--- config.mk ---
export PLATFORM = ihp-sg13g2
export DESIGN_NAME = td4x_core
export DESIGN_NICKNAME = d
export VERILOG_FILES = /design/src/rtl/td4x_core.sv
export SDC_FILE = /design/constraint.sdc
export NUM_CORES = 1
export LEC_CHECK = 0
export BUFFER_PORTS_ARGS = -buffer_cell sg13g2_buf_2
export CAP_MARGIN = 20
export CORE_ASPECT_RATIO = 0.9
export CORE_MARGIN = 25
export CORE_UTILIZATION = 65
export DETAILED_ROUTE_END_ITERATION = 6
export GPL_ROUTABILITY_DRIVEN = 0
export HOLD_SLACK_MARGIN = 0.12
export MAX_ROUTING_LAYER = Metal4
export PLACE_DENSITY_LB_ADDON = 0.25
export SLEW_MARGIN = 20
export SYNTH_ARGS = -nofsm -noshare
export SYNTH_HDL_FRONTEND = slang
export SYNTH_SLANG_ARGS = --single-unit
export TNS_END_PERCENT = 20
--- constraint.sdc ---
create_clock -name clk -period 3.2 [get_ports clk]
set_input_delay 0.64 -clock clk [delete_from_list [all_inputs] [get_ports clk]]
set_output_delay 0.64 -clock clk [all_outputs]
set_load 0.02 [all_outputs]
--- src/rtl/td4x_core.sv ---
// td4x_core: TD4-ISA core with an on-chip program memory, single-step mode,
// a hardware breakpoint and a synchronous soft restart.
module td4x_core #(
    parameter int DATA_W = 4,
    parameter int ADDR_W = 4
) (
    input  logic              clk,
    input  logic              rst_n,
    input  logic [1:0]        mode,
    input  logic              restart,
    input  logic              step_req,
    input  logic              bp_en,
    input  logic [ADDR_W-1:0] bp_addr,
    input  logic [ADDR_W-1:0] ld_addr,
    input  logic              ld_wr,
    input  logic [3:0]        ld_op,
    input  logic [DATA_W-1:0] ld_imm,
    input  logic [DATA_W-1:0] in_port,
    output logic [3:0]        mem_op,
    output logic [DATA_W-1:0] mem_imm,
    output logic [DATA_W-1:0] reg_a,
    output logic [DATA_W-1:0] reg_b,
    output logic [DATA_W-1:0] out_port,
    output logic              carry,
    output logic [ADDR_W-1:0] pc,
    output logic              halted
);
    localparam int DEPTH = 1 << ADDR_W;

    localparam logic [1:0] M_LOAD = 2'b00;
    localparam logic [1:0] M_READ = 2'b01;
    localparam logic [1:0] M_RUN  = 2'b10;
    localparam logic [1:0] M_STEP = 2'b11;

    typedef enum logic [1:0] {S_IDLE, S_RUN, S_STEP, S_BREAK} state_t;

    state_t            state_q, state_d;
    logic [3:0]        op_q  [DEPTH];
    logic [3:0]        op_d  [DEPTH];
    logic [DATA_W-1:0] imm_q [DEPTH];
    logic [DATA_W-1:0] imm_d [DEPTH];
    logic [DATA_W-1:0] a_q, a_d, b_q, b_d, out_q, out_d;
    logic              carry_q, carry_d;
    logic [ADDR_W-1:0] pc_q, pc_d;
    logic              step_q, step_d;
    logic              bp_armed_q, bp_armed_d;

    logic [ADDR_W-1:0] rd_addr;
    logic [3:0]        cur_op;
    logic [DATA_W-1:0] cur_imm;
    logic [DATA_W:0]   sum_a, sum_b;
    logic [ADDR_W-1:0] pc_inc, jmp_tgt;
    logic              bp_hit, step_edge, exec;

    // Memory port shown to the outside follows the loader address when idle, else PC
    always_comb begin
        rd_addr = (mode == M_LOAD || mode == M_READ) ? ld_addr : pc_q;
        mem_op  = op_q[rd_addr];
        mem_imm = imm_q[rd_addr];
        cur_op  = op_q[pc_q];
        cur_imm = imm_q[pc_q];
    end

    // Program memory write port, active only in LOAD mode
    always_comb begin
        op_d  = op_q;
        imm_d = imm_q;
        if (mode == M_LOAD && ld_wr) begin
            op_d[ld_addr]  = ld_op;
            imm_d[ld_addr] = ld_imm;
        end
    end

    // Mode FSM: breakpoint is checked before execution so the bp instruction waits
    always_comb begin
        bp_hit    = bp_en && bp_armed_q && (pc_q == bp_addr);
        step_edge = step_req && !step_q;
        state_d   = S_IDLE;
        exec      = 1'b0;
        case (mode)
            M_RUN: begin
                if (state_q == S_BREAK || bp_hit) begin
                    state_d = S_BREAK;
                end else begin
                    state_d = S_RUN;
                    exec    = 1'b1;
                end
            end
            M_STEP: begin
                state_d = S_STEP;
                exec    = step_edge;
            end
            default: state_d = S_IDLE;
        endcase
        if (restart) state_d = S_IDLE;
    end

    // Datapath: restart beats execute; idle cycles hold everything
    always_comb begin
        sum_a      = {1'b0, a_q} + {1'b0, cur_imm};
        sum_b      = {1'b0, b_q} + {1'b0, cur_imm};
        pc_inc     = pc_q + ADDR_W'(1);
        jmp_tgt    = cur_imm[ADDR_W-1:0];
        step_d     = step_req;
        a_d        = a_q;
        b_d        = b_q;
        out_d      = out_q;
        carry_d    = carry_q;
        pc_d       = pc_q;
        bp_armed_d = bp_armed_q;
        if (restart) begin
            a_d        = '0;
            b_d        = '0;
            out_d      = '0;
            carry_d    = 1'b0;
            pc_d       = '0;
            bp_armed_d = 1'b1;
        end else begin
            if (exec) begin
                carry_d = 1'b0;
                pc_d    = pc_inc;
                case (cur_op)
                    4'b0000: begin a_d = sum_a[DATA_W-1:0]; carry_d = sum_a[DATA_W]; end
                    4'b0001: a_d = b_q;
                    4'b0010: a_d = in_port;
                    4'b0011: a_d = cur_imm;
                    4'b0100: b_d = a_q;
                    4'b0101: begin b_d = sum_b[DATA_W-1:0]; carry_d = sum_b[DATA_W]; end
                    4'b0110: b_d = in_port;
                    4'b0111: b_d = cur_imm;
                    4'b1001: out_d = b_q;
                    4'b1011: out_d = cur_imm;
                    4'b1110: if (!carry_q) pc_d = jmp_tgt;
                    4'b1111: pc_d = jmp_tgt;
                    default: ;
                endcase
            end
            // Disarm on the halt itself, re-arm once PC moves off the break address
            if (state_d == S_BREAK && state_q != S_BREAK) bp_armed_d = 1'b0;
            else if (pc_d != pc_q)                        bp_armed_d = 1'b1;
        end
    end

    // State registers, memory included, all cleared by the async reset
    always_ff @(posedge clk or negedge rst_n) begin
        if (!rst_n) begin
            state_q    <= S_IDLE;
            a_q        <= '0;
            b_q        <= '0;
            out_q      <= '0;
            carry_q    <= 1'b0;
            pc_q       <= '0;
            step_q     <= 1'b0;
            bp_armed_q <= 1'b1;
            for (int i = 0; i < DEPTH; i++) begin
                op_q[i]  <= '0;
                imm_q[i] <= '0;
            end
        end else begin
            state_q    <= state_d;
            a_q        <= a_d;
            b_q        <= b_d;
            out_q      <= out_d;
            carry_q    <= carry_d;
            pc_q       <= pc_d;
            step_q     <= step_d;
            bp_armed_q <= bp_armed_d;
            op_q       <= op_d;
            imm_q      <= imm_d;
        end
    end

    assign reg_a    = a_q;
    assign reg_b    = b_q;
    assign out_port = out_q;
    assign carry    = carry_q;
    assign pc       = pc_q;
    assign halted   = (state_q == S_BREAK);

endmodule

--- ihp-sg13g2_excerpts/config.mk ---
# Some lines of ihp-sg13g2/config.mk
# The design's config.mk overrides what is set with ?=.
export DONT_USE_CELLS += \
sg13g2_lgcp_1 \
sg13g2_sighold \
sg13g2_slgcp_1 \
sg13g2_dfrbp_2
export IO_PLACER_V ?= Metal2
export IO_PLACER_H ?= Metal3
export MIN_ROUTING_LAYER    ?= Metal2
export MAX_ROUTING_LAYER    ?= Metal5
--- ihp-sg13g2_excerpts/tech.lef ---
# Some lines of ihp-sg13g2/lef/sg13g2_tech.lef
LAYER Metal2
  TYPE ROUTING ;
  DIRECTION VERTICAL ;
  PITCH 0.48 ;
  WIDTH 0.20 ;
END Metal2
LAYER Metal3
  TYPE ROUTING ;
  DIRECTION HORIZONTAL ;
  PITCH 0.42 ;
  WIDTH 0.20 ;
END Metal3
LAYER Metal4
  TYPE ROUTING ;
  DIRECTION VERTICAL ;
  PITCH 0.48 ;
  WIDTH 0.20 ;
END Metal4
LAYER Metal5
  TYPE ROUTING ;
  DIRECTION HORIZONTAL ;
  PITCH 0.42 ;
  WIDTH 0.20 ;
END Metal5
# Some lines of ihp-sg13g2/lef/sg13g2_stdcell.lef
SITE CoreSite
  CLASS CORE ;
  SIZE 0.48 BY 3.78 ;
END CoreSite
--- ihp-sg13g2_excerpts/setRC.tcl ---
# Some lines of ihp-sg13g2/setRC.tcl
# kohm/um and pF/um, for estimates until the routed wires are extracted.
set_layer_rc -layer Metal2 -resistance 2.53519E-03 -capacitance 1.69121E-04
set_layer_rc -layer Metal3 -resistance 1.54329E-03 -capacitance 1.82832E-04
set_layer_rc -layer Metal4 -resistance 6.31424E-04 -capacitance 1.66454E-04
set_layer_rc -layer Metal5 -resistance 6.84051E-04 -capacitance 8.57431E-05
set_wire_rc -signal -resistance 2.07259E-03 -capacitance 1.73072E-04
set_wire_rc -clock -resistance 2.48603E-03 -capacitance 1.44812E-04
--- ihp-sg13g2_excerpts/cells.lib ---
/* Parts of the Liberty data used for synthesis and timing (excerpt, values as in the source). It
   holds, for a selection of cell families, the type with the most total area after synthesis of the
   first run. Some cells of the worst setup path after layout of the first run are included. Delay
   tables are given for some arcs of that path, cut to the rows and columns near its slews and
   loads. Where several tables fit an arc's edges, the slowest sets its delay; tables that set no
   delay on this path are left out. Further tables are examples, with their first few index points
   only. Everything else is left out. */
/* ihp-sg13g2/lib/sg13g2_stdcell_typ_1p20V_25C.lib */
library (sg13g2_stdcell_typ_1p20V_25C) {
  delay_model : table_lookup;
  capacitive_load_unit (1,pf);
  leakage_power_unit : "1pW";
  time_unit : "1ns";
  voltage_unit : "1V";
  nom_temperature : 25;
  nom_voltage : 1.2;
  operating_conditions (sg13g2_stdcell_typ_1p20V_25C) {
    process : 1;
    temperature : 25;
    voltage : 1.2;
  }
  power_lut_template (POWER_7x7ds1) {
    variable_1 : input_transition_time;
    variable_2 : total_output_net_capacitance;
  }
  lu_table_template (TIMING_DELAY_7x7ds1) {
    variable_1 : input_net_transition;
    variable_2 : total_output_net_capacitance;
  }
  power_lut_template (passive_POWER_7x1ds1) {
    variable_1 : input_transition_time;
  }
  cell (sg13g2_a21oi_1) {
    area : 9.072;
    cell_leakage_power : 114.477;
    pin (Y) {
      direction : "output";
      function : "!((A1*A2)+B1)";
    }
    pin (A1) {
      direction : "input";
      capacitance : 0.00301392;
      rise_capacitance : 0.00298592;
      fall_capacitance : 0.00304192;
    }
    pin (A2) {
      direction : "input";
      capacitance : 0.00304949;
      rise_capacitance : 0.00309582;
      fall_capacitance : 0.00300316;
    }
    pin (B1) {
      direction : "input";
      capacitance : 0.00287829;
      rise_capacitance : 0.0029488;
      fall_capacitance : 0.00280779;
    }
  }
  cell (sg13g2_buf_1) {
    area : 7.2576;
    cell_leakage_power : 110.317;
    pin (X) {
      direction : "output";
      function : "A";
    }
    pin (A) {
      direction : "input";
      capacitance : 0.00226339;
      rise_capacitance : 0.00229273;
      fall_capacitance : 0.00223405;
    }
  }
  cell (sg13g2_buf_2) {
    area : 9.072;
    pin (X) {
      direction : "output";
      function : "A";
      timing () {
        related_pin : "A";
        timing_sense : positive_unate;
        timing_type : combinational;
        cell_rise (TIMING_DELAY_7x7ds1) {
          index_1 ("0.0186, 0.0966");
          index_2 ("0.001, 0.0468, 0.078");
          values ( \
            "0.0560683, 0.126202, 0.169967", \
            "0.0935084, 0.164723, 0.20844" \
          );
        }
      }
    }
    pin (A) {
      direction : "input";
      capacitance : 0.00261926;
      rise_capacitance : 0.002663;
      fall_capacitance : 0.00257552;
    }
  }
  cell (sg13g2_dfrbpq_1) {
    area : 48.9888;
    cell_leakage_power : 510.516;
    pin (Q) {
      direction : "output";
      function : "IQ";
    }
    pin (CLK) {
      direction : "input";
      capacitance : 0.00276968;
      rise_capacitance : 0.00296935;
      fall_capacitance : 0.00253673;
      internal_power () {
        rise_power (passive_POWER_7x1ds1) {
          index_1 ("0.0186, 0.0966, 0.174");
          values ( \
            "0.0110468, 0.0106605, 0.0106869" \
          );
        }
      }
    }
    pin (D) {
      direction : "input";
      capacitance : 0.00141962;
      rise_capacitance : 0.00140953;
      fall_capacitance : 0.00142972;
    }
    pin (RESET_B) {
      direction : "input";
      capacitance : 0.00508666;
      rise_capacitance : 0.00509659;
      fall_capacitance : 0.00507838;
    }
    ff (IQ,IQN) {
      clear : "RESET_B'";
      clocked_on : "CLK";
      next_state : "D";
    }
  }
  cell (sg13g2_inv_1) {
    area : 5.4432;
    pin (Y) {
      direction : "output";
      function : "!(A)";
      timing () {
        related_pin : "A";
        timing_sense : negative_unate;
        timing_type : combinational;
        cell_fall (TIMING_DELAY_7x7ds1) {
          index_1 ("0.0186, 0.0966, 0.174");
          index_2 ("0.001, 0.0234");
          values ( \
            "0.0198838, 0.0721482", \
            "0.0396842, 0.11785", \
            "0.0504068, 0.151895" \
          );
        }
      }
    }
    pin (A) {
      direction : "input";
      capacitance : 0.00286745;
      rise_capacitance : 0.0029192;
      fall_capacitance : 0.00281571;
    }
  }
  cell (sg13g2_mux2_1) {
    area : 18.144;
    cell_leakage_power : 246.339;
    pin (X) {
      direction : "output";
      function : "(!S*A0)+(S*A1)";
      internal_power () {
        related_pin : "S";
        rise_power (POWER_7x7ds1) {
          index_1 ("0.0186, 0.0966, 0.174");
          index_2 ("0.001, 0.0234, 0.039");
          values ( \
            "0.00907677, 0.00945737, 0.00948487", \
            "0.00898543, 0.00934673, 0.00940513", \
            "0.00895423, 0.00924473, 0.00930633" \
          );
        }
      }
    }
    pin (A0) {
      direction : "input";
      capacitance : 0.00278055;
      rise_capacitance : 0.00282301;
      fall_capacitance : 0.00273808;
    }
    pin (A1) {
      direction : "input";
      capacitance : 0.00288461;
      rise_capacitance : 0.0029269;
      fall_capacitance : 0.00284232;
    }
    pin (S) {
      direction : "input";
      capacitance : 0.00505031;
      rise_capacitance : 0.00509659;
      fall_capacitance : 0.00500403;
    }
  }
  cell (sg13g2_mux4_1) {
    area : 38.1024;
    pin (X) {
      direction : "output";
      function : "(A0*(!S0*!S1))+(A1*(S0*!S1))+(A2*(!S0*S1))+(A3*(S0*S1))";
      timing () {
        related_pin : "S0";
        timing_sense : negative_unate;
        timing_type : combinational;
        when : "(A2 * !A3 * S1)";
        cell_fall (TIMING_DELAY_7x7ds1) {
          index_1 ("0.0966, 0.174, 0.3294");
          index_2 ("0.001, 0.0234");
          values ( \
            "0.234428, 0.315231", \
            "0.259685, 0.3404", \
            "0.296848, 0.377372" \
          );
        }
      }
    }
    pin (A0) {
      direction : "input";
      capacitance : 0.0027824;
      rise_capacitance : 0.00282588;
      fall_capacitance : 0.00273892;
    }
    pin (A1) {
      direction : "input";
      capacitance : 0.00275974;
      rise_capacitance : 0.00280055;
      fall_capacitance : 0.00271894;
    }
    pin (A2) {
      direction : "input";
      capacitance : 0.00278105;
      rise_capacitance : 0.0028228;
      fall_capacitance : 0.0027393;
    }
    pin (A3) {
      direction : "input";
      capacitance : 0.00284281;
      rise_capacitance : 0.00288339;
      fall_capacitance : 0.00280222;
    }
    pin (S0) {
      direction : "input";
      capacitance : 0.00824878;
      rise_capacitance : 0.00983066;
      fall_capacitance : 0.0066669;
    }
    pin (S1) {
      direction : "input";
      capacitance : 0.00501805;
      rise_capacitance : 0.0050733;
      fall_capacitance : 0.0049628;
    }
  }
  cell (sg13g2_nand2_1) {
    area : 7.2576;
    cell_leakage_power : 81.2456;
    pin (Y) {
      direction : "output";
      function : "!(A*B)";
      timing () {
        related_pin : "B";
        timing_sense : negative_unate;
        timing_type : combinational;
        cell_rise (TIMING_DELAY_7x7ds1) {
          index_1 ("0.0186, 0.0966");
          index_2 ("0.001, 0.0234, 0.039");
          values ( \
            "0.0264791, 0.090237, 0.133536", \
            "0.0522366, 0.133473, 0.178013" \
          );
        }
      }
    }
    pin (A) {
      direction : "input";
      capacitance : 0.00288593;
      rise_capacitance : 0.00292764;
      fall_capacitance : 0.00284422;
    }
    pin (B) {
      direction : "input";
      capacitance : 0.00297812;
      rise_capacitance : 0.00309603;
      fall_capacitance : 0.0028602;
    }
  }
}
======== Yosys cells after proc, flatten, opt, wreduce, memory -nomap -nowiden ========
Cells that the tools add are included.
W data, S select, Z words.
storage, ports and cells
  flip-flop bits (word level) ............. 149
  input port bits ......................... 28
operators by class
  $add $sub $neg .......................... 3
  order comparisons ....................... 4
  equal/unequal tests ..................... 19
  mux-type cells .......................... 42
  bitwise logic cells ..................... 3
  reduce and logical (&&, ||, !) cells .... 19
operators with widths
  cell                   number
  $bwmux W64             2
  $mux W4                20
  $bmux W4 S4            4
  $pmux W4 S4            2
  $demux W4 S4           1
  $eq A4 B3 Y1 const B   4
  $eq A4 B4 Y1 const B   4
  $pmux W4 S2            2
  $ge A5 B5 Y1 const B   3
  $not A4 Y5             3
  $add A4 B4 Y5          2
  $reduce_bool A5 Y1     2
  $eq A2 B2 Y1 const B   4
  $eq A4 B2 Y1 const B   2
  $logic_and A1 B1 Y1    6
  $mux W1                6
  $reduce_and A2 Y1      3
  $reduce_bool A3 Y1     2
  $lt A5 B1 Y1 const B   1
  $add A4 B1 Y4 const B  1
  $eq A4 B1 Y1 const B   1
  $eq A4 B4 Y1           1
  $logic_not A4 Y1       1
  $mux W2                2
  other kinds (9)        11

======== Depth between registers and ports, before layout ========
Gate-level depths: netlist of the first run.
  depth in word-level cells ............... 12
  depth in mapped cells ................... 12
  depth with buffers taken out ............ 8

======== Worst setup path before layout of the first run ========
OpenSTA, ideal clock, no wires.
  kind .................................... input to output
  start ................................... input port ld_addr[0]
  end ..................................... output port mem_op[2]
  arrival ................................. 1967 ps
  required time ........................... 2560 ps
  slack ................................... 593 ps
  stages on the path ...................... 7
  path buffers ............................ 3
  cells stage by stage .................... buf_1 > inv_1 > o21ai_1 > buf_2 > buf_1 > mux4_1 > mux4_1
between the ends
  cells in the longest elaborated chain, start to end .. 5
ends and longest elaborated chain
  element                                     line  RTL
  from (decl)                                 14    input logic [ADDR_W-1:0] ld_addr,
  $mux W4                                     57    rd_addr = (mode == M_LOAD || mode == M_READ) ? ld_addr : pc_q;
  $not A4 Y5 (implied by the code)            58    mem_op = op_q[rd_addr];
  $bmux W4 S4                                 58
  $mux W4 (implied by the code) (2 in a row)  58
  to (decl)                                   19    output logic [3:0] mem_op,
Every way passes these cells. The select of a mux whose other input is x is not followed.

======== Worst setup path after layout of the first run ========
  start ................................... input port ld_addr[0]
  end ..................................... output port mem_imm[2]
between the ends
  cells in the longest elaborated chain, start to end .. 5
ends and longest elaborated chain
  element                                     line  RTL
  $mux W4                                     57
  $not A4 Y5 (implied by the code)            59    mem_imm = imm_q[rd_addr];
  $bmux W4 S4                                 59
  $mux W4 (implied by the code) (2 in a row)  59
  to (decl)                                   20    output logic [DATA_W-1:0] mem_imm,
Every way passes these cells. The select of a mux whose other input is x is not followed.

======== The excerpt's cells in the synthesized netlist of the first run ========
cells by type
  library cell      number  area (um^2)
  dfrbpq_1          149     7299.3
  mux2_1            151     2739.7
  mux4_1            71      2705.3
  buf_1             55      399.2
  a21oi_1           40      362.9
  nand2_1           44      319.3
  buf_2             13      117.9
  inv_1             11      59.9
  other types (28)  198     2095.2
  total             732     16098.8

======== Cell delays on the worst setup path of the routed design of the first run ========
With extracted wires. A load is pins plus wire; the timer also models wire resistance, so a delay can differ from the table's value at that load.
launch
  kind .................................... input to output
  input arrival ........................... 0.6400 ns
arc by arc
  library cell  arc      edge in and out  input wire delay (ns)  slew at the input (ns)  load capacitance (pF)  cell delay (ns)  output arrival (ns)
  buf_2         A to X   rise to rise     0.0002                 0.0004                  0.0341                 0.0976           0.7378
  inv_1         A to Y   rise to fall     0.0005                 0.0781                  0.0162                 0.0837           0.8220
  o21ai_1       A2 to Y  fall to rise     0.0002                 0.0674                  0.0044                 0.1014           0.9236
  buf_1         A to X   rise to rise     0.0000                 0.0842                  0.0648                 0.2579           1.1815
  buf_1         A to X   rise to rise     0.0029                 0.2676                  0.0557                 0.2794           1.4638
  mux4_1        S0 to X  rise to fall     0.0009                 0.2315                  0.0097                 0.3047           1.7694
  mux2_1        A0 to X  fall to fall     0.0001                 0.0601                  0.0051                 0.1278           1.8973
  nand2_1       B to Y   fall to rise     0.0000                 0.0407                  0.0077                 0.0543           1.9516
  o21ai_1       B1 to Y  rise to fall     0.0001                 0.0718                  0.0108                 0.0919           2.0436
  buf_2         A to X   fall to fall     0.0002                 0.1094                  0.0240                 0.1326           2.1764
at the end point
  arrival ................................. 2.1769 ns
  required time ........................... 2.5600 ns
  slack ................................... 0.3831 ns

==> impl_metrics.csv, run 1 <==
group,metric,value,unit
status,status,"complete, but fails checks",
status,violations,"fanout limit",
sta,finalCritPeriodShare,88.0,%
die,core_area,24300,um2
layout,final_area,18000,um2
routing,wl,34.3,mm
pwr,power.internal,4.69,mW
die,dieArea,43000,um2
pwr,ir_drop,0.00549,V
global_routing,antenna_found_initial,0,
sta,fin_setup_tns,0,ps
critical_path,reg2reg_depth,10,
critical_path,reg2reg_setup_slack,820,ps
placed_design,dp_hpwl,24.5,mm
pwr,p_comb_share,11.9,%
pwr,p_per_area,322,nW/um2
clock_network,clkLatencyLatePin,370,ps
synth,synth.distinct_cells,36,
routing,drc,0,
sta,slew_headroom,75.9,%
critical_path,critical_path.max_fanout,8,
layout,stdcell_count,853,
pwr,power,5.80,mW
synth,ys_warn_count,1,
clock_network,cts-root-buf,"buf_8",
synth,synth_top_area_share,45.3,%
synth,synth_top_area_cell,"dfrbpq_1",
hold_path,hold_depth,2,
placed_design,pre_cts_slack,519,ps
clock_network,clockBufferDepth,3,
sta,rsz0062_at_grt,"false",
sta,drv_fanout,1,
run,drv_cap,0,
pwr,power_frac_clock,37.3,%
clock_network,cts_made_buffers,49,
routing,ant_nets,0,
placed_design,dp_cells,793,
sta,slew_violations,0,
synth,synth_fp_nets,760,
clock_network,clk_pin_slew,20,ps
synth,synth.ff_latch_count,149,
pwr,seq_power_share,50.8,%
pwr,leakagePower,547,nW
clock_network,cts_resized,0,
critical_path,crit_required,2560,ps
critical_path,cp_data_arrival_time,2180,ps
clock_network,cts_hold_buf,0,
global_routing,grt_pass1_vias,6821,
critical_path,startpoint_type,"input port",
sta,worst_pin_slew,605,ps
hold_path,hp-class,"reg -> reg",
pwr,switching_share,19.1,%
routing,via_count,6703,
clock_network,clock-sinks,149,
routing,routedWlPerCell,40.3,um
synth,ys_seq_area_share,45.3,%
sta,fmax,355,MHz
die,rows,39,
die,nWellTaps,0,
die,ios,54,
placed_design,io_buffer_count,53,
synth,synth_cells,732,
pwr,p_sw,1.11,mW
die,die_h,199,um
layout,area_growth,11.9,%
synth,syn_area_per_cell,22.0,um2
clock_network,postCtsSetupRepairBufs,0,
global_routing,grt_max_degree,17,
critical_path,crit_path_end_kind,"output pin",
layout,antenna_cells,0,
global_routing,gr-total-overflow,0,
routing,drt-initial-drc-count,425,
placed_design,place_area,16400,um2
routing,dr.pass1.iters,5,
global_routing,grt_pass1_wl,52.3,mm
synth,netlist_area,16100,um2
die,initial_core_util,66.1,%
die,die_w,216,um
layout,fin_nets,872,
sta,hold_viol,0,
global_routing,track_usage,14.9,%
layout,drive_above_1_share,13.8,%
sta,min_period,2820,ps
sta,fin_skew,5.87,ps
sta,setup_viol,0,
synth,synthTopCellsByArea,"dfrbpq_1, mux2_1, mux4_1, buf_1, a21oi_1",
clock_network,htreeDepth,5,
routing,viasPerCell,7.86,
clock_network,cts_tree,"done",
sta,setup_ws,383,ps
critical_path,crit_type,"in -> out",
[registers in the layout (all words and copies together) (netlist names)]
signal      cells
carry           1
reg_a           4
bp_armed_q      1
step_q          1
out_port        4
state_q         2
op_q           64
pc              4
imm_q          64
reg_b           4
[final cells by class]
cell class	count	area, um2
Clock inverter	11	59.9
Inverter	13	74.4
Clock buffer	49	1500
Multi-Input combinational cell	488	7920
Timing Repair Buffer	143	1160
Sequential cell	149	7300
Fill cell	914	6330
[through the flow]
stage	hold slack [ps]	util (%)
after floorplan	283	-
after global placement	284	67.6
after detailed placement	292	67.6
after CTS	299	74.0
after global routing	322	74.0
final	297	74.0
[path summary, 6_finish.rpt]
kind,startpoint,to
min reg2reg,out_port[2],out_port[2]
max in group asynchronous,rst_n,op_q[29]
max,ld_addr[0],mem_imm[2]
min,out_port[2],out_port[2]
min in group asynchronous,rst_n,op_q[54]
max reg2reg,pc[0],reg_b[3]
[synthesized netlist by cell type]
cell type	count
and3_1	1
buf_4	9
dfrbpq_1	149
nand2_1	44
nor2b_2	1
a221oi_1	4
a21oi_1	40
or2_1	2
xnor2_1	8
buf_1	55
nand2b_1	16
nand2_2	2
nand3b_1	4
buf_8	3
xor2_1	1
a21o_1	8
and4_1	1
o21ai_1	18
buf_2	13
nor2_1	37
and2_1	8
or3_1	3
nor3_1	19
nor2b_1	16
inv_1	11
mux4_1	71
inv_2	2
buf_16	2
a22oi_1	11
nor4_1	3
nand3_1	10
nor2_2	1
nand4_1	4
nor4_2	1
or4_1	3
mux2_1	151
[cells in the final DEF, fill, tap and decap left out, types with 8 or more instances in the layout]
master    Yosys  final
and2_1        8      8
o21ai_1      18     18
a21o_1        8      8
inv_1        11     22
nand2b_1     16     16
xnor2_1       8      8
buf_1        55     81
buf_8         3     33
mux4_1       71     71
buf_2        13     61
nand3_1      10     10
mux2_1      151    151
buf_16        2     16
dfrbpq_1    149    149
a22oi_1      11     11
a21oi_1      40     40
nor2b_1      16     16
nor3_1       19     19
nand2_1      44     44
nor2_1       37     37
[power by group through the flow]
stage          Combinational, mW  Sequential, mW  Clock (mW)
2_1_floorplan              0.532            2.91           0
3_3_place_gp               0.652            2.95           0
3_5_place_dp               0.674            2.96           0
4_1_cts                    0.682            2.95        2.16
5_1_grt                    0.734            2.96        2.25
6_report                   0.689            2.95        2.16
[cell families after synthesis]
logic type             synth area share, %
AO/OA/AOI/OAI                         5.00
XOR/XNOR                             0.811
buffers and inverters                 5.49
flip-flops                            45.3
multiplexers                          33.8
AND/OR/NAND/NOR                       9.53
[routing by layer]
layer	global-route usage, %	routed length [um]	vias up
Metal2	26.6	17300	3322
Metal1	-	-	3109
Metal4	1.05	1970	0
Metal5	-	0	-
Metal3	16.5	15100	272
[worst max-delay path, cell delays in order]
cell and delay [ps]:
buf_2 100, inv_1 80, o21ai_1 100, buf_1 260, buf_1 280, mux4_1 300
mux2_1 130, nand2_1 50, o21ai_1 90, buf_2 130
No activity file was read; power rests on OpenSTA's default activity.
==> run 2, diff against run 1 <==
CTS_BUF_LIST = sg13g2_buf_16   (was default)
==> run 2 against run 1 <==
- global-route usage rose by 0.61 points
- hold slack got worse by 3.1 ps
- utilization grew 3.0 points
- combinational power is 0.9% higher
- die area is the same
- the flow still finishes with violations (fanout limit)
- count of clock-buffer cells in the layout unchanged
- final cell count stayed put
- register-to-register slack worse by 40 ps
- critical endpoint unchanged
- worst setup slack gained 68 ps
- non-clock buffer count is the same
==> impl_metrics.csv, run 2 (same netlist as run 1, synthesis figures left out) <==
group,metric,value,unit
status,status,"complete, but fails checks",
status,violations,"fanout limit",
pwr,leakagePower,529,nW
sta,slew_headroom,75.4,%
global_routing,antenna_found_initial,0,
clock_network,cts-root-buf,"buf_16",
routing,drc,0,
sta,fin_hold_ws,294,ps
global_routing,track_usage,15.5,%
sta,setup_viol,0,
sta,hold_viol,0,
pwr,ir_drop,0.00758,V
die,ios,54,
routing,ant_nets,0,
global_routing,grt_pass1_vias,6907,
sta,fmax,364,MHz
sta,min_period,2750,ps
placed_design,io_buffer_count,53,
routing,routedWlPerCell,42.0,um
global_routing,gr-total-overflow,0,
die,dieArea,43000,um2
global_routing,grt_max_degree,17,
sta,fin_skew,3.89,ps
clock_network,clk_pin_slew,20,ps
die,core_area,24300,um2
critical_path,crit_required,2560,ps
layout,layout_commonest_cell,"mux2_1",
critical_path,crit_type,"in -> out",
layout,fin_nets,872,
critical_path,startpoint_type,"input port",
critical_path,crit_path_end_kind,"output pin",
routing,dr.pass1.iters,5,
die,nWellTaps,0,
layout,antenna_cells,0,
critical_path,critical_path.max_fanout,8,
clock_network,cts_hold_buf,0,
clock_network,clockBufferDepth,3,
sta,fin_setup_tns,0,ps
routing,drt-initial-drc-count,468,
layout,most-common-layout-cells,"mux2_1, dfrbpq_1, buf_1",
clock_network,postCtsSetupRepairBufs,0,
die,die_w,216,um
clock_network,cts_made_buffers,49,
pwr,power,6.67,mW
die,rows,39,
critical_path,cp_data_arrival_time,2110,ps
layout,top_regs,"imm_q (64), op_q (64)",
clock_network,clock-sinks,149,
run,drv_cap,0,
global_routing,grt_pass1_wl,54.1,mm
routing,via_count,6889,
sta,worst_pin_slew,617,ps
sta,finalCritPeriodShare,85.9,%
clock_network,htreeDepth,5,
layout,area_growth,16.3,%
sta,slew_violations,0,
routing,viasPerCell,8.08,
sta,rsz0062_at_grt,"false",
sta,drv_fanout,1,
layout,drive_above_1_share,13.8,%
pwr,p_per_area,356,nW/um2
clock_network,clkLatencyLatePin,290,ps
clock_network,cts_tree,"done",
clock_network,cts_resized,0,
die,initial_core_util,66.1,%
placed_design,dp_hpwl,24.5,mm
die,die_h,199,um
hold_path,hp-class,"reg -> reg",
routing,wl,35.8,mm
## run 2: changes by cell type in the layout (fill, tap and decap cells not counted)
cell    before  now
buf_8       33    0
buf_16      16   49
## run 2: cell type report
cell class / instances / area (um2)
Clock buffer: 49 / 2220
Sequential cell: 149 / 7300
Multi-Input combinational cell: 488 / 7920
Inverter: 13 / 74.4
Timing Repair Buffer: 143 / 1160
Fill cell: 836 / 5610
Clock inverter: 11 / 59.9
## run 2: final timing paths
check                           slack [ps]          end  cells past startpoint   startpoint
worst max-delay path                   450   mem_imm[2]                     10   ld_addr[0]
worst min-delay path                   290  out_port[2]                      2  out_port[2]
worst max register to register         780     reg_b[3]                     11        pc[1]
worst min register to register         290  out_port[2]                      2  out_port[2]
max in group asynchronous             1690      op_q[1]                      5        rst_n
min in group asynchronous              600     op_q[54]                      1        rst_n
## run 2: critical path, stage by stage
cell and delay (ps):
buf_2 100, inv_1 100, o21ai_1 100, buf_1 260, buf_1 270, mux4_1 290, mux2_1 120, nand2_1 40
o21ai_1 60, buf_2 120
## run 2: metal layers
layer	up-vias	global-route usage (%)	wire length, um
Metal2	3444	28.0	18000
Metal5	-	-	0
Metal1	3115	-	-
Metal3	330	16.7	15300
Metal4	0	1.44	2520
## run 2: where the power goes
part           internal (mW)  switching (mW)
clock network           2.23           0.798
registers               2.82           0.134
logic                  0.384           0.311
## run 2: through the flow
step,instance area [um2],util (%),worst slack [ps],cells
finish,18700,76.9,451,853
global route,18700,76.9,322,853
CTS,18700,76.9,486,853
detailed placement,16400,67.6,519,793
global placement,16400,67.6,544,793
floorplan,16100,-,593,732
==> run 3, diff against run 2 <==
BUFFER_PORTS_ARGS = -buffer_cell sg13g2_buf_1   (was -buffer_cell sg13g2_buf_2)
==> run 3 against run 2 <==
- combinational power decreased by 1%
- count of clock-buffer cells in the layout unchanged
- global-route usage unchanged
- power decreased by 0.11%
- worst setup slack got worse by 140 ps
- critical path depth decreased by 1
- hold slack got worse by 1.5 ps
- the flow still finishes with violations (fanout limit)
==> impl_metrics.csv, run 3 (same netlist as run 1, synthesis figures left out) <==
group,metric,value,unit
layout,area_growth,15.9,%
sta,finalCritPeriodShare,90.2,%
critical_path,crit_required,2560,ps
sta,fin_skew,18.9,ps
die,nWellTaps,0,
clock_network,clock-sinks,149,
critical_path,r2r_start,"pc[1]",
clock_network,cts_hold_buf,0,
die,rows,39,
clock_network,cts_tree,"done",
layout,layout_commonest_cell,"mux2_1",
clock_network,cts_made_buffers,49,
global_routing,gr-total-overflow,0,
routing,ant_nets,0,
hold_path,whs_endpoint,"out_port[2]",
global_routing,antenna_found_initial,0,
global_routing,grt.metal4_usage,0.712,%
routing,wl,35.8,mm
layout,most-common-layout-cells,"mux2_1, dfrbpq_1, buf_1",
layout,top_regs,"imm_q (64), op_q (64)",
sta,fin_hold_ws,293,ps
clock_network,clkLatencyLatePin,300,ps
layout,fin_nets,872,
pwr,leakagePower,523,nW
global_routing,grt_pass1_wl,54.2,mm
routing,drt-initial-drc-count,655,
layout,utilization,76.7,%
global_routing,use_metal3,16.8,%
run,drv_cap,0,
placed_design,pre_cts_slack,445,ps
sta,fmax,347,MHz
routing,viasPerCell,8.08,
critical_path,reg2reg_to,"reg_b[2]",
clock_network,postCtsSetupRepairBufs,0,
hold_path,hp-class,"reg -> reg",
routing,dr.pass1.iters,5,
sta,rsz0062_at_grt,"false",
critical_path,crit_path_end_kind,"output pin",
die,core_area,24300,um2
clock_network,cts-root-buf,"buf_16",
layout,stdcell_count,853,
sta,hold_viol,0,
sta,setup_viol,0,
clock_network,clk_pin_slew,20,ps
routing,drc,0,
critical_path,cp_data_arrival_time,2250,ps
sta,worst_pin_slew,613,ps
routing,via_count,6890,
sta,slew_violations,0,
die,initial_core_util,66.1,%
global_routing,top_usage_layer,"Metal2",
critical_path,crit_type,"in -> out",
critical_path,reg2reg_setup_slack,810,ps
routing,routedWlPerCell,42.0,um
die,die_h,199,um
critical_path,reg2reg_depth,11,
global_routing,grt_max_degree,17,
pwr,p_per_area,357,nW/um2
hold_path,hp-start,"out_port[2]",
pwr,ir_drop,0.00288,V
die,ios,54,
sta,fin_setup_tns,0,ps
placed_design,dp_cells,793,
die,die_w,216,um
critical_path,critical_path.max_fanout,8,
sta,drv_fanout,1,
clock_network,htreeDepth,5,
placed_design,dp_hpwl,24.6,mm
critical_path,startpoint_type,"input port",
placed_design,io_buffer_count,53,
layout,final_area,18700,um2
status,violations,"fanout limit",
global_routing,grt_pass1_vias,6900,
status,status,"complete, but fails checks",
sta,slew_headroom,75.6,%
layout,antenna_cells,0,
global_routing,globalRoutemetal2Util,28.6,%
pwr,power,6.67,mW
placed_design,place_area,16400,um2
sta,min_period,2890,ps
die,dieArea,43000,um2
global_routing,track_usage,15.5,%
sta,setup_ws,315,ps
layout,drive_above_1_share,7.62,%
clock_network,clockBufferDepth,3,
clock_network,cts_resized,0,
hold_path,hold_depth,2,
run 3: critical path: stages:
cell and delay, ps:
buf_1 140, inv_1 120, o21ai_1 180, buf_2 200, buf_2 250, buf_1 210
mux4_1 180, mux4_1 210, buf_1 120
run 3: power breakdown:
part           switching (mW)  internal, mW
clock                   0.799          2.22
combinational           0.309         0.377
sequential              0.135          2.82
run 3: cell type report:
cell class | instances | area [um2]
Multi-Input combinational cell | 488 | 7920
Sequential cell | 149 | 7300
Fill cell | 868 | 5680
Clock buffer | 49 | 2220
Timing Repair Buffer | 143 | 1090
Inverter | 13 | 74.4
Clock inverter | 11 | 59.9
run 3: how the worst max path moves through the flow:
| stage | from | endpoint | slack (ps) | cells after the start |
|---|---|---|---|---|
| 2_1_floorplan | ld_addr[0] | mem_op[2] | 590 | 7 |
| 6_report | ld_addr[0] | mem_imm[3] | 310 | 9 |
| 3_5_place_dp | ld_addr[0] | mem_op[0] | 450 | 8 |
| 4_1_cts | ld_addr[0] | mem_imm[3] | 360 | 9 |
| 3_3_place_gp | ld_addr[0] | mem_op[0] | 480 | 8 |
| 5_1_grt | ld_addr[0] | mem_op[1] | 270 | 9 |
run 3: layer usage:
layer / up-vias / wire (um)
Metal1: 3111 / -
Metal3: 420 / 15400
Metal4: 0 / 2670
Metal2: 3359 / 17800
Metal5: - / 0
